### config.mk
export PLATFORM = ihp-sg13g2
export DESIGN_NAME = hbridge_pwm_ctrl
export DESIGN_NICKNAME = d
export VERILOG_FILES = /design/src/rtl/hbridge_pwm_ctrl.sv
export SDC_FILE = /design/constraint.sdc
export NUM_CORES = 1
export LEC_CHECK = 0
export BUFFER_PORTS_ARGS = -buffer_cell sg13g2_buf_1
export CAP_MARGIN = 10
export CORE_ASPECT_RATIO = 1.1
export CORE_UTILIZATION = 25
export DETAILED_ROUTE_END_ITERATION = 8
export PLACE_DENSITY_LB_ADDON = 0.3
export RECOVER_POWER = 100
export SLEW_MARGIN = 15
export SYNTH_ARGS = -nofsm -noshare
export SYNTH_HDL_FRONTEND = slang
export SYNTH_SLANG_ARGS = --single-unit
export TNS_END_PERCENT = 10
### constraint.sdc
create_clock -name PCLK -period 3.7 [get_ports PCLK]
set_input_delay 0.185 -clock PCLK [delete_from_list [all_inputs] [get_ports PCLK]]
set_output_delay 0.185 -clock PCLK [all_outputs]
set_load 0.01 [all_outputs]
### src/rtl/hbridge_pwm_ctrl.sv
// rtl/hbridge_pwm_ctrl.sv - APB3 H-bridge PWM controller with per-channel reversal dead-time
// Optional watchdog built in when HBRIDGE_WDOG_EN is defined.
module hbridge_pwm_ctrl #(
  parameter logic [15:0] BASE_ADDR   = 16'h0000,
  parameter int          NUM_CH      = 2,
  parameter int          PWM_W       = 12,
  parameter int          DEAD_CYCLES = 64,
  parameter int          WDOG_W      = 24
) (
  input  logic                  PCLK,
  input  logic                  PRESET,
  input  logic                  PSEL,
  input  logic                  PENABLE,
  input  logic                  PWRITE,
  input  logic [31:0]           PADDR,
  input  logic [31:0]           PWDATA,
  output logic [31:0]           PRDATA,
  output logic                  PREADY,
  output logic                  PSLVERR,
  output logic [2*NUM_CH-1:0]   HBRIDGE_CMD,
  output logic [NUM_CH-1:0]     HBRIDGE_EN
);

  localparam int DW = (DEAD_CYCLES > 1) ? $clog2(DEAD_CYCLES) : 1;

  typedef enum logic [1:0] {ST_IDLE = 2'd0, ST_RUN = 2'd1, ST_DEAD = 2'd2} state_t;

  logic [15:0]      off;
  logic             wr, wr_period, wrap, trip_q;
  logic [PWM_W-1:0] period_q, cnt_q;
  logic [1:0]       ctrl_cmd_q [NUM_CH];
  logic [NUM_CH-1:0] ctrl_en_q, wr_ctrl, wr_duty, pwm, en_q;
  logic [PWM_W-1:0] duty_sh_q [NUM_CH];
  logic [PWM_W-1:0] duty_sh_nxt [NUM_CH];
  logic [PWM_W-1:0] duty_act_q [NUM_CH];
  state_t           state_q [NUM_CH];
  logic [DW-1:0]    dead_q [NUM_CH];
  logic [1:0]       applied_q [NUM_CH];
  logic [1:0]       cmd_q [NUM_CH];
  logic             unused_bits;

  function automatic logic is_dir(input logic [1:0] c);
    return (c == 2'b01) || (c == 2'b10);
  endfunction

  assign off         = PADDR[15:0] - BASE_ADDR;
  assign wr          = PSEL & PENABLE & PWRITE;
  assign wr_period   = wr && (off == 16'h0000);
  assign wrap        = (period_q != '0) && (cnt_q >= period_q - PWM_W'(1));
  assign PREADY      = 1'b1;
  assign PSLVERR     = 1'b0;
  assign HBRIDGE_EN  = en_q;
  assign unused_bits = ^{PADDR[31:16], PWDATA};

  always_comb begin
    for (int i = 0; i < NUM_CH; i++) begin
      wr_ctrl[i]     = wr && (off == 16'(16 + 8 * i));
      wr_duty[i]     = wr && (off == 16'(20 + 8 * i));
      duty_sh_nxt[i] = wr_duty[i] ? PWDATA[PWM_W-1:0] : duty_sh_q[i];
      pwm[i]         = (period_q != '0) ? (cnt_q < duty_act_q[i]) : (duty_act_q[i] != '0);
      HBRIDGE_CMD[2*i +: 2] = cmd_q[i];
    end
  end

  // Shared PWM timebase; a PERIOD write restarts it from zero.
  always_ff @(posedge PCLK) begin
    if (PRESET) begin
      period_q <= '0;
      cnt_q    <= '0;
    end else begin
      if (wr_period) period_q <= PWDATA[PWM_W-1:0];
      if (wr_period || wrap || period_q == '0) cnt_q <= '0;
      else cnt_q <= cnt_q + PWM_W'(1);
    end
  end

`ifdef HBRIDGE_WDOG_EN
  logic [WDOG_W-1:0] wdog_load_q, wdog_load_nxt, wdog_cnt_q;

  assign wdog_load_nxt = (wr && off == 16'h0008) ? PWDATA[WDOG_W-1:0] : wdog_load_q;

  always_ff @(posedge PCLK) begin
    if (PRESET) begin
      wdog_load_q <= '0;
      wdog_cnt_q  <= '0;
      trip_q      <= 1'b0;
    end else begin
      wdog_load_q <= wdog_load_nxt;
      if (wr) wdog_cnt_q <= wdog_load_nxt;
      else if (wdog_cnt_q != '0) wdog_cnt_q <= wdog_cnt_q - WDOG_W'(1);
      if (wr && off == 16'h0004 && PWDATA[8]) trip_q <= 1'b0;
      else if (!wr && wdog_cnt_q == WDOG_W'(1) && wdog_load_q != '0) trip_q <= 1'b1;
    end
  end
`else
  assign trip_q = 1'b0;
`endif

  always_ff @(posedge PCLK) begin
    for (int i = 0; i < NUM_CH; i++) begin
      if (PRESET) begin
        ctrl_cmd_q[i] <= '0;
        ctrl_en_q[i]  <= 1'b0;
        duty_sh_q[i]  <= '0;
        duty_act_q[i] <= '0;
        state_q[i]    <= ST_IDLE;
        dead_q[i]     <= '0;
        applied_q[i]  <= '0;
        cmd_q[i]      <= '0;
        en_q[i]       <= 1'b0;
      end else begin
        if (wr_ctrl[i]) ctrl_cmd_q[i] <= PWDATA[1:0];
        if (trip_q) ctrl_en_q[i] <= 1'b0;
        else if (wr_ctrl[i]) ctrl_en_q[i] <= PWDATA[2];
        duty_sh_q[i] <= duty_sh_nxt[i];
        if (wr_period || wrap || period_q == '0 || state_q[i] == ST_IDLE)
          duty_act_q[i] <= duty_sh_nxt[i];

        if (trip_q) begin
          state_q[i]   <= ST_IDLE;
          applied_q[i] <= ctrl_cmd_q[i];
          cmd_q[i]     <= 2'b11;
          en_q[i]      <= 1'b0;
        end else begin
          case (state_q[i])
            ST_RUN: begin
              if (!ctrl_en_q[i]) begin
                state_q[i]   <= ST_IDLE;
                applied_q[i] <= ctrl_cmd_q[i];
                cmd_q[i]     <= ctrl_cmd_q[i];
                en_q[i]      <= 1'b0;
              end else if (ctrl_cmd_q[i] != applied_q[i] &&
                           (is_dir(ctrl_cmd_q[i]) || is_dir(applied_q[i]))) begin
                // Outputs coast from this edge; DEAD_CYCLES-1 down to 0 spans DEAD_CYCLES cycles.
                state_q[i] <= ST_DEAD;
                dead_q[i]  <= DW'(DEAD_CYCLES - 1);
                cmd_q[i]   <= 2'b00;
                en_q[i]    <= 1'b0;
              end else begin
                applied_q[i] <= ctrl_cmd_q[i];
                cmd_q[i]     <= ctrl_cmd_q[i];
                en_q[i]      <= pwm[i];
              end
            end
            ST_DEAD: begin
              if (dead_q[i] != '0) begin
                dead_q[i] <= dead_q[i] - DW'(1);
              end else begin
                applied_q[i] <= ctrl_cmd_q[i];
                cmd_q[i]     <= ctrl_cmd_q[i];
                en_q[i]      <= ctrl_en_q[i] & pwm[i];
                state_q[i]   <= ctrl_en_q[i] ? ST_RUN : ST_IDLE;
              end
            end
            default: begin
              applied_q[i] <= ctrl_cmd_q[i];
              cmd_q[i]     <= ctrl_cmd_q[i];
              en_q[i]      <= ctrl_en_q[i] & pwm[i];
              state_q[i]   <= ctrl_en_q[i] ? ST_RUN : ST_IDLE;
            end
          endcase
        end
      end
    end
  end

  always_comb begin
    PRDATA = '0;
    if (PSEL && !PWRITE) begin
      case (off)
        16'h0000: PRDATA[PWM_W-1:0] = period_q;
        16'h0004: begin
          for (int i = 0; i < NUM_CH; i++) PRDATA[i] = (state_q[i] == ST_DEAD);
          PRDATA[8] = trip_q;
        end
`ifdef HBRIDGE_WDOG_EN
        16'h0008: PRDATA[WDOG_W-1:0] = wdog_load_q;
`endif
        default: begin
          for (int i = 0; i < NUM_CH; i++) begin
            if (off == 16'(16 + 8 * i)) PRDATA[2:0] = {ctrl_en_q[i], ctrl_cmd_q[i]};
            if (off == 16'(20 + 8 * i)) PRDATA[PWM_W-1:0] = duty_sh_q[i];
          end
        end
      endcase
    end
  end

endmodule

==> results of run 1 <==
-- layer usage --
| metal | track usage (%) | share of wire (%) |
|---|---|---|
| Metal2 | 13.4 | 55 |
| Metal3 | 7.80 | 43 |
| Metal4 | 0.0722 | 2.4 |
| Metal5 | 0 | 0 |
-- layout make-up --
| cell class | count | area [µm²] |
|---|---|---|
| Fill cell | 3052 | 31600 |
| Multi-Input combinational cell | 546 | 5280 |
| Sequential cell | 104 | 5090 |
| Tie cell | 126 | 914 |
| Clock buffer | 17 | 749 |
| Timing Repair Buffer | 88 | 639 |
| Inverter | 31 | 169 |
| Clock inverter | 8 | 43.5 |
-- Yosys cell counts, drive strengths merged, types with 3 or more instances --
cell type / count / share of area (%)
a21o: 3 / 0.33
a21oi: 77 / 6.7
a221oi: 11 / 1.4
a22oi: 28 / 2.7
and2: 7 / 0.56
buf: 72 / 6.4
dfrbpq: 104 / 45
inv: 31 / 1.5
mux2: 28 / 4.5
nand2: 114 / 7.3
nand2b: 39 / 3.1
nand3: 20 / 1.6
nand3b: 6 / 0.67
nand4: 5 / 0.48
nor2: 52 / 3.4
nor2b: 43 / 3.4
nor3: 21 / 1.8
nor4: 23 / 2.8
o21ai: 43 / 3.4
or4: 3 / 0.40
xnor2: 15 / 1.9
-- power groups by stage --
stage | sequential, µW | clock, µW | combinational, µW
6_report | 1520 | 1010 | 50.2
5_1_grt | 1520 | 1080 | 58.4
4_1_cts | 1520 | 1030 | 49.6
3_5_place_dp | 1540 | 0 | 49.5
3_3_place_gp | 1540 | 0 | 49.9
2_1_floorplan | 1540 | 0 | 34.2
-- critical path, cell delays in order (launching register included) --
cell and delay [ps]:
dfrbpq_1 230, nor4_1 350, buf_1 250, nand3_1 210, a21oi_1 110, a22oi_1 110
nor4_1 180, o21ai_1 210, nand2_1 200, buf_1 290, mux2_2 240
-- final timing paths --
check                                                 endpoint  slack (ps)                     start
worst max-delay path            duty_act_q[1][4]$_SDFFCE_PN0P_        1190  period_q[0]$_SDFFE_PP0P_
worst min-delay path                  period_q[5]$_SDFFE_PP0P_          80                 PWDATA[5]
worst max register to register  duty_act_q[1][4]$_SDFFCE_PN0P_        1190  period_q[0]$_SDFFE_PP0P_
worst min register to register           cmd_q[0][0]$_DFFE_PP_         300     cmd_q[0][0]$_DFFE_PP_
-- sequential cells by signal, summed over array words and instances, names as in the netlist --
register and flops:
HBRIDGE_EN 2, applied_q 4, cmd_q 4, cnt_q 12
ctrl_cmd_q 4, ctrl_en_q 2, dead_q 12, duty_act_q 24
duty_sh_q 24, period_q 12, state_q 4
-- cell families after synthesis --
logic type	Yosys count
AO/OA/AOI/OAI	162
XOR/XNOR	17
buffers and inverters	103
flip-flops	104
multiplexers	28
other	2
AND/OR/NAND/NOR	339
-- through the flow --
step | total power (µW) | instance area (µm²)
4_1_cts | 2600 | 13000
3_5_place_dp | 1590 | 12200
3_3_place_gp | 1590 | 12200
5_1_grt | 2650 | 12900
2_1_floorplan | 1570 | 12300
6_report | 2580 | 12900
==> impl_metrics.env, run 1 <==
export IMPL_internal_power_uw=2180
export IMPL_muxShareOfSynthArea_pct=4.51
export IMPL_synth_area_um2=11400
export IMPL_cts_tree="built"
export IMPL_fmax_mhz=399
export IMPL_arrival_ps=2680
export IMPL_clk_pin_slew_ps=30
export IMPL_start_util_pct=25.6
export IMPL_synthSimpleGateAreaFrac_pct=26.1
export IMPL_fin_setup_tns_ps=0
export IMPL_num_antenna_cells=0
export IMPL_grt_pass1_wl_mm=36.3
export IMPL_antenna_found_initial=0
export IMPL_placed_cells=895
export IMPL_seq_area_frac_synth_pct=44.6
export IMPL_final_common_cell="nand2_1"
export IMPL_io_pins=109
export IMPL_taps=0
export IMPL_synth_cells=755
export IMPL_ctsHoldBuffers=0
export IMPL_switchingPower_uw=392
export IMPL_report_final_hold_viol_count=0
export IMPL_io_buffers=50
export IMPL_grt_max_degree=17
export IMPL_drv_cap=0
export IMPL_final_cells=920
export IMPL_core_area_um2=44500
export IMPL_finalWirelength_mm=23.6
export IMPL_ir_drop_mv=11.9
export IMPL_grt_pass1_vias=5264
export IMPL_ys_seq_elements=104
export IMPL_wl_metal2_mm=12.9
export IMPL_slew_violations=0
export IMPL_synth_comb_area_leader="simple AND/OR/NAND/NOR gates"
export IMPL_avgSynthCellArea_um2=15.1
export IMPL_power_frac_clock_pct=39.1
export IMPL_drc=0
export IMPL_status="finished, violations left"
export IMPL_htreeDepth=4
export IMPL_cts_sinks=104
export IMPL_area_growth_pct=12.9
export IMPL_track_usage_pct=5.16
export IMPL_p_leak_uw=2.01
export IMPL_final_util_pct=29.0
export IMPL_reg2reg_depth=10
export IMPL_drt_initial_drc_count=247
export IMPL_wl_per_cell_um=25.7
export IMPL_mostFrequentLayoutCells="nand2_1, tiehi, dfrbpq_1"
export IMPL_cts_root_buffer="buf_8"
export IMPL_skew_ps=11.4
export IMPL_rows=58
export IMPL_fin_nets=983
export IMPL_synth_compound_area_share_pct=14.5
export IMPL_routabilityCongestion=0.508
export IMPL_cts_setup_buffers=0
export IMPL_seq_power_share_pct=59.0
export IMPL_dpl_hpwl_mm=18.8
export IMPL_critPathLaunchType="flip-flop"
export IMPL_p_sw_share_pct=15.2
export IMPL_endpoint_kind="flip-flop"
export IMPL_synth_flop_cell="dfrbpq_1"
export IMPL_drt_vias_per_instance=5.69
export IMPL_slew_headroom_pct=80.0
export IMPL_fin_crit_sh_pct=67.7
export IMPL_place_worst_setup_slack_ps=1300
export IMPL_grt_ovfl_total=0
export IMPL_timing_hold_ws_ps=82.2
export IMPL_path_max_fanout=8
export IMPL_insertion_delay_ps=300
export IMPL_final_setup_worst_slack_ps=1190
export IMPL_cts_repair_resized=0
export IMPL_firstDrtPassIters=4
export IMPL_min_path_cells=3
export IMPL_ant_nets=0
export IMPL_dieArea_um2=61900
export IMPL_drive_above_1_share_pct=3.15
export IMPL_synthXorXnorAreaFrac_pct=2.16
export IMPL_critical_path_class="reg -> reg"
export IMPL_tightest_slew_ps=501
export IMPL_power_density_nw_per_um2=200
export IMPL_fp_dieH_um=259
export IMPL_die_w_um=239
export IMPL_rsz0062_at_grt="no"
export IMPL_fin_crit_ps=2510
export IMPL_ys_types=40
export IMPL_p_comb_share_pct=1.9
export IMPL_cts_buffer_depth=2
export IMPL_wl_metal3_mm=10.1
export IMPL_numCtsBuffers=17
export IMPL_metal4WireLength_um=570
export IMPL_setup_violations=0
export IMPL_vias=5236
export IMPL_drv_fanout=1
export IMPL_ys_warnings_count=1
export IMPL_hold_path_class="in -> reg"
export IMPL_critical_path_required_ps=3880
export IMPL_failed_checks="fanout limit"
Power figures use the tool's default switching activity.
==> run 2: changes to the inputs <==
==> constraint.sdc (replaced) <==
create_clock -name PCLK -period 2.2 [get_ports PCLK]
set_input_delay 0.11 -clock PCLK [delete_from_list [all_inputs] [get_ports PCLK]]
set_output_delay 0.11 -clock PCLK [all_outputs]
set_load 0.01 [all_outputs]
==> impl_metrics.env, run 2 (synthesis gave the netlist of run 1 again) <==
export IMPL_arrival_ps=2160
export IMPL_cts_repair_resized=0
export IMPL_p_comb_share_pct=2.1
export IMPL_internal_power_uw=3680
export IMPL_grtUsagemetal4_pct=0.0433
export IMPL_drv_fanout=1
export IMPL_switchingPower_uw=667
export IMPL_dpl_hpwl_mm=19.0
export IMPL_seq_power_share_pct=58.9
export IMPL_r2r_start="period_q[2]$_SDFFE_PP0P_"
export IMPL_power_frac_clock_pct=39.1
export IMPL_cts_tree="built"
export IMPL_metal4WireLength_um=851
export IMPL_power_uw=4350
export IMPL_nFillCells=3016
export IMPL_rows=58
export IMPL_drt_vias_per_instance=5.78
export IMPL_insertion_delay_ps=300
export IMPL_vias=5413
export IMPL_worstHoldStart="PWDATA[8]"
export IMPL_critical_path_required_ps=2380
export IMPL_critPathLaunchType="flip-flop"
export IMPL_rsz0062_at_grt="no"
export IMPL_fin_nets=999
export IMPL_track_usage_pct=5.26
export IMPL_clk_pin_slew_ps=30
export IMPL_finalWirelength_mm=24.1
export IMPL_critical_path_class="reg -> reg"
export IMPL_fin_crit_ps=1980
export IMPL_slew_headroom_pct=81.1
export IMPL_die_w_um=239
export IMPL_final_common_cell="nand2_1"
export IMPL_fin_area_um2=13100
export IMPL_wl_metal2_mm=13.0
export IMPL_drt_initial_drc_count=297
export IMPL_fmax_mhz=506
export IMPL_wl_metal3_mm=10.2
export IMPL_io_pins=109
export IMPL_grtUsagemetal3_pct=7.85
export IMPL_grt_pass1_vias=5383
export IMPL_antenna_found_initial=0
export IMPL_taps=0
export IMPL_failed_checks="fanout limit"
export IMPL_tightest_slew_ps=475
export IMPL_reg2reg_depth=11
export IMPL_busiest_layer="Metal2"
export IMPL_slew_violations=0
export IMPL_grt_ovfl_total=0
export IMPL_setup_violations=0
export IMPL_wl_per_cell_um=25.7
export IMPL_cts_sinks=104
export IMPL_rr_endpoint="duty_act_q[0][5]$_SDFFCE_PN0P_"
export IMPL_grt_pass1_wl_mm=37.2
export IMPL_drc=0
export IMPL_routabilityCongestion=0.509
export IMPL_timing_hold_ws_ps=26.6
export IMPL_num_antenna_cells=0
export IMPL_skew_ps=10.2
export IMPL_status="finished, violations left"
export IMPL_fin_setup_tns_ps=0
export IMPL_start_util_pct=25.6
export IMPL_numCtsBuffers=17
export IMPL_cts_root_buffer="buf_8"
export IMPL_firstDrtPassIters=4
export IMPL_fp_dieH_um=259
export IMPL_drv_cap=0
export IMPL_ant_nets=0
export IMPL_rrSetupSlack_ps=220
export IMPL_path_max_fanout=8
export IMPL_area_growth_pct=14.4
export IMPL_htreeDepth=4
export IMPL_report_final_hold_viol_count=0
export IMPL_hold_path_class="in -> reg"
export IMPL_min_path_cells=3
export IMPL_globalRoutemetal2Util_pct=13.9
export IMPL_core_area_um2=44500
export IMPL_largestRegisters="duty_act_q x24, duty_sh_q x24"
export IMPL_drive_above_1_share_pct=3.85
export IMPL_holdPathEnd="period_q[8]$_SDFFE_PP0P_"
export IMPL_fin_crit_sh_pct=89.8
export IMPL_mostFrequentLayoutCells="nand2_1, tiehi, dfrbpq_1"
export IMPL_io_buffers=50
export IMPL_p_sw_share_pct=15.3
export IMPL_power_density_nw_per_um2=333
export IMPL_endpoint_kind="flip-flop"
export IMPL_cts_buffer_depth=2
export IMPL_grt_max_degree=17
export IMPL_ir_drop_mv=8.34
export IMPL_dieArea_um2=61900
export IMPL_p_leak_uw=2.01
export IMPL_dpl_cell_area_um2=12400
-- run 2: cell types whose count changed in the layout (fill, tap and decap cells not counted), moves of 2 or more --
cell / previous run / this run
buf_1: 88 / 97
nand2_1: 113 / 111
nor4_1: 21 / 19
dlygate4sd3_1: 0 / 3
nand2_2: 1 / 3
nor4_2: 2 / 4
buf_2: 0 / 4
-- run 2: metal layers --
metal / vias up / share of wire [%]
Metal4: 0 / 3.5
Metal3: 120 / 43
Metal1: 2870 / -
Metal2: 2423 / 54
Metal5: - / 0
-- run 2: cell type report --
cell class | instances | area (µm²) | share of cell area [%]
multi-input combinational | 546 | 5300 | 40.6
inverter | 31 | 169 | 1.29
clock buffer | 17 | 749 | 5.74
tie | 126 | 914 | 7.00
timing repair buffer | 104 | 789 | 6.04
sequential | 104 | 5090 | 39.0
clock inverter | 8 | 43.5 | 0.333
-- run 2: metrics by stage --
stage	cells	util, %	setup WS [ps]
CTS	933	29.6	205
finish	936	29.3	225
global route	936	29.3	30.0
floorplan	879	-	634
detailed placement	908	27.8	225
global placement	908	27.8	237
-- run 2: power groups by stage --
stage / Clock (µW) / Combinational (µW) / Sequential [µW]
after floorplan: 0 / 57.4 / 2580
after global placement: 0 / 85.1 / 2580
after detailed placement: 0 / 85.8 / 2580
after CTS: 1730 / 86.0 / 2560
after global routing: 1800 / 104 / 2560
final: 1700 / 89.5 / 2560
-- run 2: repair_timing --
action,in CTS,in global routing
setup endpoints to repair,0,0
hold endpoints to repair,0,3
hold buffers,0,3
setup buffers,0,0
-- run 2: worst max path at each step --
| stage | from | end | slack [ps] | depth (start not counted) |
|---|---|---|---|---|
| after global routing | PADDR[6] | PRDATA[9] | 30 | 10 |
| final | period_q[2]$_SDFFE_PP0P_ | duty_act_q[0][5]$_SDFFCE_PN0P_ | 220 | 11 |
| after floorplan | period_q[0]$_SDFFE_PP0P_ | duty_act_q[1][11]$_SDFFCE_PN0P_ | 630 | 11 |
| after CTS | period_q[2]$_SDFFE_PP0P_ | duty_act_q[1][4]$_SDFFCE_PN0P_ | 210 | 11 |
| after detailed placement | period_q[2]$_SDFFE_PP0P_ | duty_act_q[1][4]$_SDFFCE_PN0P_ | 220 | 11 |
| after global placement | period_q[2]$_SDFFE_PP0P_ | duty_act_q[1][4]$_SDFFCE_PN0P_ | 240 | 11 |
-- run 2: critical path, stage by stage (launching register included) --
cell	delay, ps
dfrbpq_1	240
nor4_2	180
buf_1	210
nand2_1	120
xnor2_1	130
a221oi_1	200
o21ai_1	90
o21ai_1	100
buf_1	140
nand2_2	130
buf_2	170
mux2_1	150
==> run 3: changes to the inputs <==
--- a/config.mk
+++ b/config.mk
@@ -11,7 +11,7 @@
 export CORE_UTILIZATION = 25
 export DETAILED_ROUTE_END_ITERATION = 8
 export PLACE_DENSITY_LB_ADDON = 0.3
-export RECOVER_POWER = 100
+export RECOVER_POWER = 50
 export SLEW_MARGIN = 15
 export SYNTH_ARGS = -nofsm -noshare
 export SYNTH_HDL_FRONTEND = slang
==> impl_metrics.env, run 3 (synthesis gave the netlist of run 1 again) <==
export IMPL_grt_ovfl_total=0
export IMPL_numCtsBuffers=17
export IMPL_slew_headroom_pct=81.2
export IMPL_arrival_ps=2140
export IMPL_cts_tree="built"
export IMPL_die_w_um=239
export IMPL_tightest_slew_ps=471
export IMPL_rsz0062_at_grt="no"
export IMPL_routabilityCongestion=0.509
export IMPL_fin_crit_sh_pct=88.7
export IMPL_seq_power_share_pct=58.8
export IMPL_grt_pass1_vias=5383
export IMPL_failed_checks="fanout limit"
export IMPL_grt_max_degree=17
export IMPL_wl_metal3_mm=10.2
export IMPL_p_comb_share_pct=2.1
export IMPL_p_sw_share_pct=15.4
export IMPL_ir_drop_mv=8.35
export IMPL_largestRegisters="duty_act_q x24, duty_sh_q x24"
export IMPL_path_max_fanout=8
export IMPL_crit_cells=11
export IMPL_path_cells="buf_1 > nor4_1 > nand4_1 > nor2_1 > inv_1 > nor4_1 > buf_1 > buf_2 > nand2b_1 > a21oi_1 > mux2_1"
export IMPL_internal_power_uw=3680
export IMPL_vias=5362
export IMPL_drt_vias_per_instance=5.73
export IMPL_skew_ps=10.3
export IMPL_clk_pin_slew_ps=30
export IMPL_drt_initial_drc_count=248
export IMPL_critPathBufInv=4
export IMPL_slew_violations=0
export IMPL_track_usage_pct=5.26
export IMPL_final_common_cell="nand2_1"
export IMPL_rr_endpoint="duty_act_q[1][4]$_SDFFCE_PN0P_"
export IMPL_htreeDepth=4
export IMPL_fin_setup_tns_ps=0
export IMPL_core_area_um2=44500
export IMPL_wl_per_cell_um=25.7
export IMPL_dpl_hpwl_mm=19.0
export IMPL_critPathLaunch="PADDR[6]"
export IMPL_antenna_found_initial=0
export IMPL_setup_violations=0
export IMPL_ant_nets=0
export IMPL_switchingPower_uw=670
export IMPL_critPathTopFamily="simple AND/OR/NAND/NOR gates"
export IMPL_wl_metal2_mm=13.1
export IMPL_critPathLaunchType="input pin"
export IMPL_hold_path_class="in -> reg"
export IMPL_start_util_pct=25.6
export IMPL_drv_cap=0
export IMPL_final_cells=936
export IMPL_r2r_start="period_q[2]$_SDFFE_PP0P_"
export IMPL_drv_fanout=1
export IMPL_rows=58
export IMPL_fmax_mhz=512
export IMPL_critical_path_class="in -> reg"
export IMPL_critical_path_required_ps=2380
export IMPL_area_growth_pct=14.7
export IMPL_insertion_delay_ps=300
export IMPL_p_leak_uw=2.00
export IMPL_drive_above_1_share_pct=4.27
export IMPL_endpoint_kind="flip-flop"
export IMPL_num_antenna_cells=0
export IMPL_cts_root_buffer="buf_8"
export IMPL_worstHoldStart="PWDATA[8]"
export IMPL_drc=0
export IMPL_finalWirelength_mm=24.1
export IMPL_cts_sinks=104
export IMPL_grt_pass1_wl_mm=37.2
export IMPL_status="finished, violations left"
export IMPL_mostFrequentLayoutCells="nand2_1, tiehi, dfrbpq_1"
export IMPL_min_path_cells=3
export IMPL_rrSetupSlack_ps=260
export IMPL_firstDrtPassIters=4
export IMPL_holdPathEnd="period_q[8]$_SDFFE_PP0P_"
export IMPL_slowest_delay_ps=430
export IMPL_cts_buffer_depth=2
export IMPL_placed_cells=908
export IMPL_fin_crit_ps=1950
export IMPL_report_final_hold_viol_count=0
export IMPL_timing_hold_ws_ps=26.2
export IMPL_dieArea_um2=61900
export IMPL_metal4WireLength_um=734
export IMPL_io_pins=109
export IMPL_fin_nets=999
export IMPL_fp_dieH_um=259
export IMPL_power_frac_clock_pct=39.1
export IMPL_reg2reg_depth=11
export IMPL_worst_path_max_delay_cell="nor4_1"
export IMPL_taps=0
export IMPL_power_density_nw_per_um2=332
export IMPL_io_buffers=50
## run 3: tightest hold or removal path: stages
cell and delay [ps]:
buf_1 80, nand2_1 40, a21oi_1 50
## run 3: power groups by stage
stage	clock network, µW	registers, µW	logic, µW
2_1_floorplan	0	2580	57.4
3_3_place_gp	0	2580	85.1
3_5_place_dp	0	2580	85.8
4_1_cts	1730	2560	86.0
5_1_grt	1800	2560	104
6_report	1700	2560	90.0
## run 3: worst max-delay path by stage
stage,end,slack (ps)
floorplan,duty_act_q[1][11]$_SDFFCE_PN0P_,630
global placement,duty_act_q[1][4]$_SDFFCE_PN0P_,240
detailed placement,duty_act_q[1][4]$_SDFFCE_PN0P_,220
CTS,duty_act_q[1][4]$_SDFFCE_PN0P_,210
global route,duty_act_q[0][6]$_SDFFCE_PN0P_,30
finish,duty_act_q[0][6]$_SDFFCE_PN0P_,250
## run 3: through the flow
stage	power (µW)	utilization, %	instance area, µm²	setup slack [ps]
CTS	4380	29.6	13200	205
global placement	2670	27.8	12400	237
detailed placement	2670	27.8	12400	225
finish	4350	29.4	13100	248
floorplan	2640	-	12300	634
global route	4460	29.4	13100	34.6
## run 3: routing by layer
layer | track usage, % | up-vias | share of wire (%)
Metal5 | 0 | - | 0
Metal3 | 7.85 | 115 | 42
Metal2 | 13.9 | 2375 | 55
Metal4 | 0.0433 | 0 | 3.0
Metal1 | - | 2872 | -
## run 3: final cells by class
type / count / area [µm²]
tie: 126 / 914
clock buffer: 17 / 749
timing repair buffer: 104 / 797
inverter: 31 / 169
sequential: 104 / 5090
fill: 3013 / 31400
clock inverter: 8 / 43.5
multi-input combinational: 546 / 5320
## run 3: timing repair
item / in CTS / in global routing
setup buffers: 0 / 0
endpoints found under the setup margin: 0 / 0
hold buffers: 0 / 3
gates resized for setup: 0 / 0
hold endpoints to repair: 0 / 3
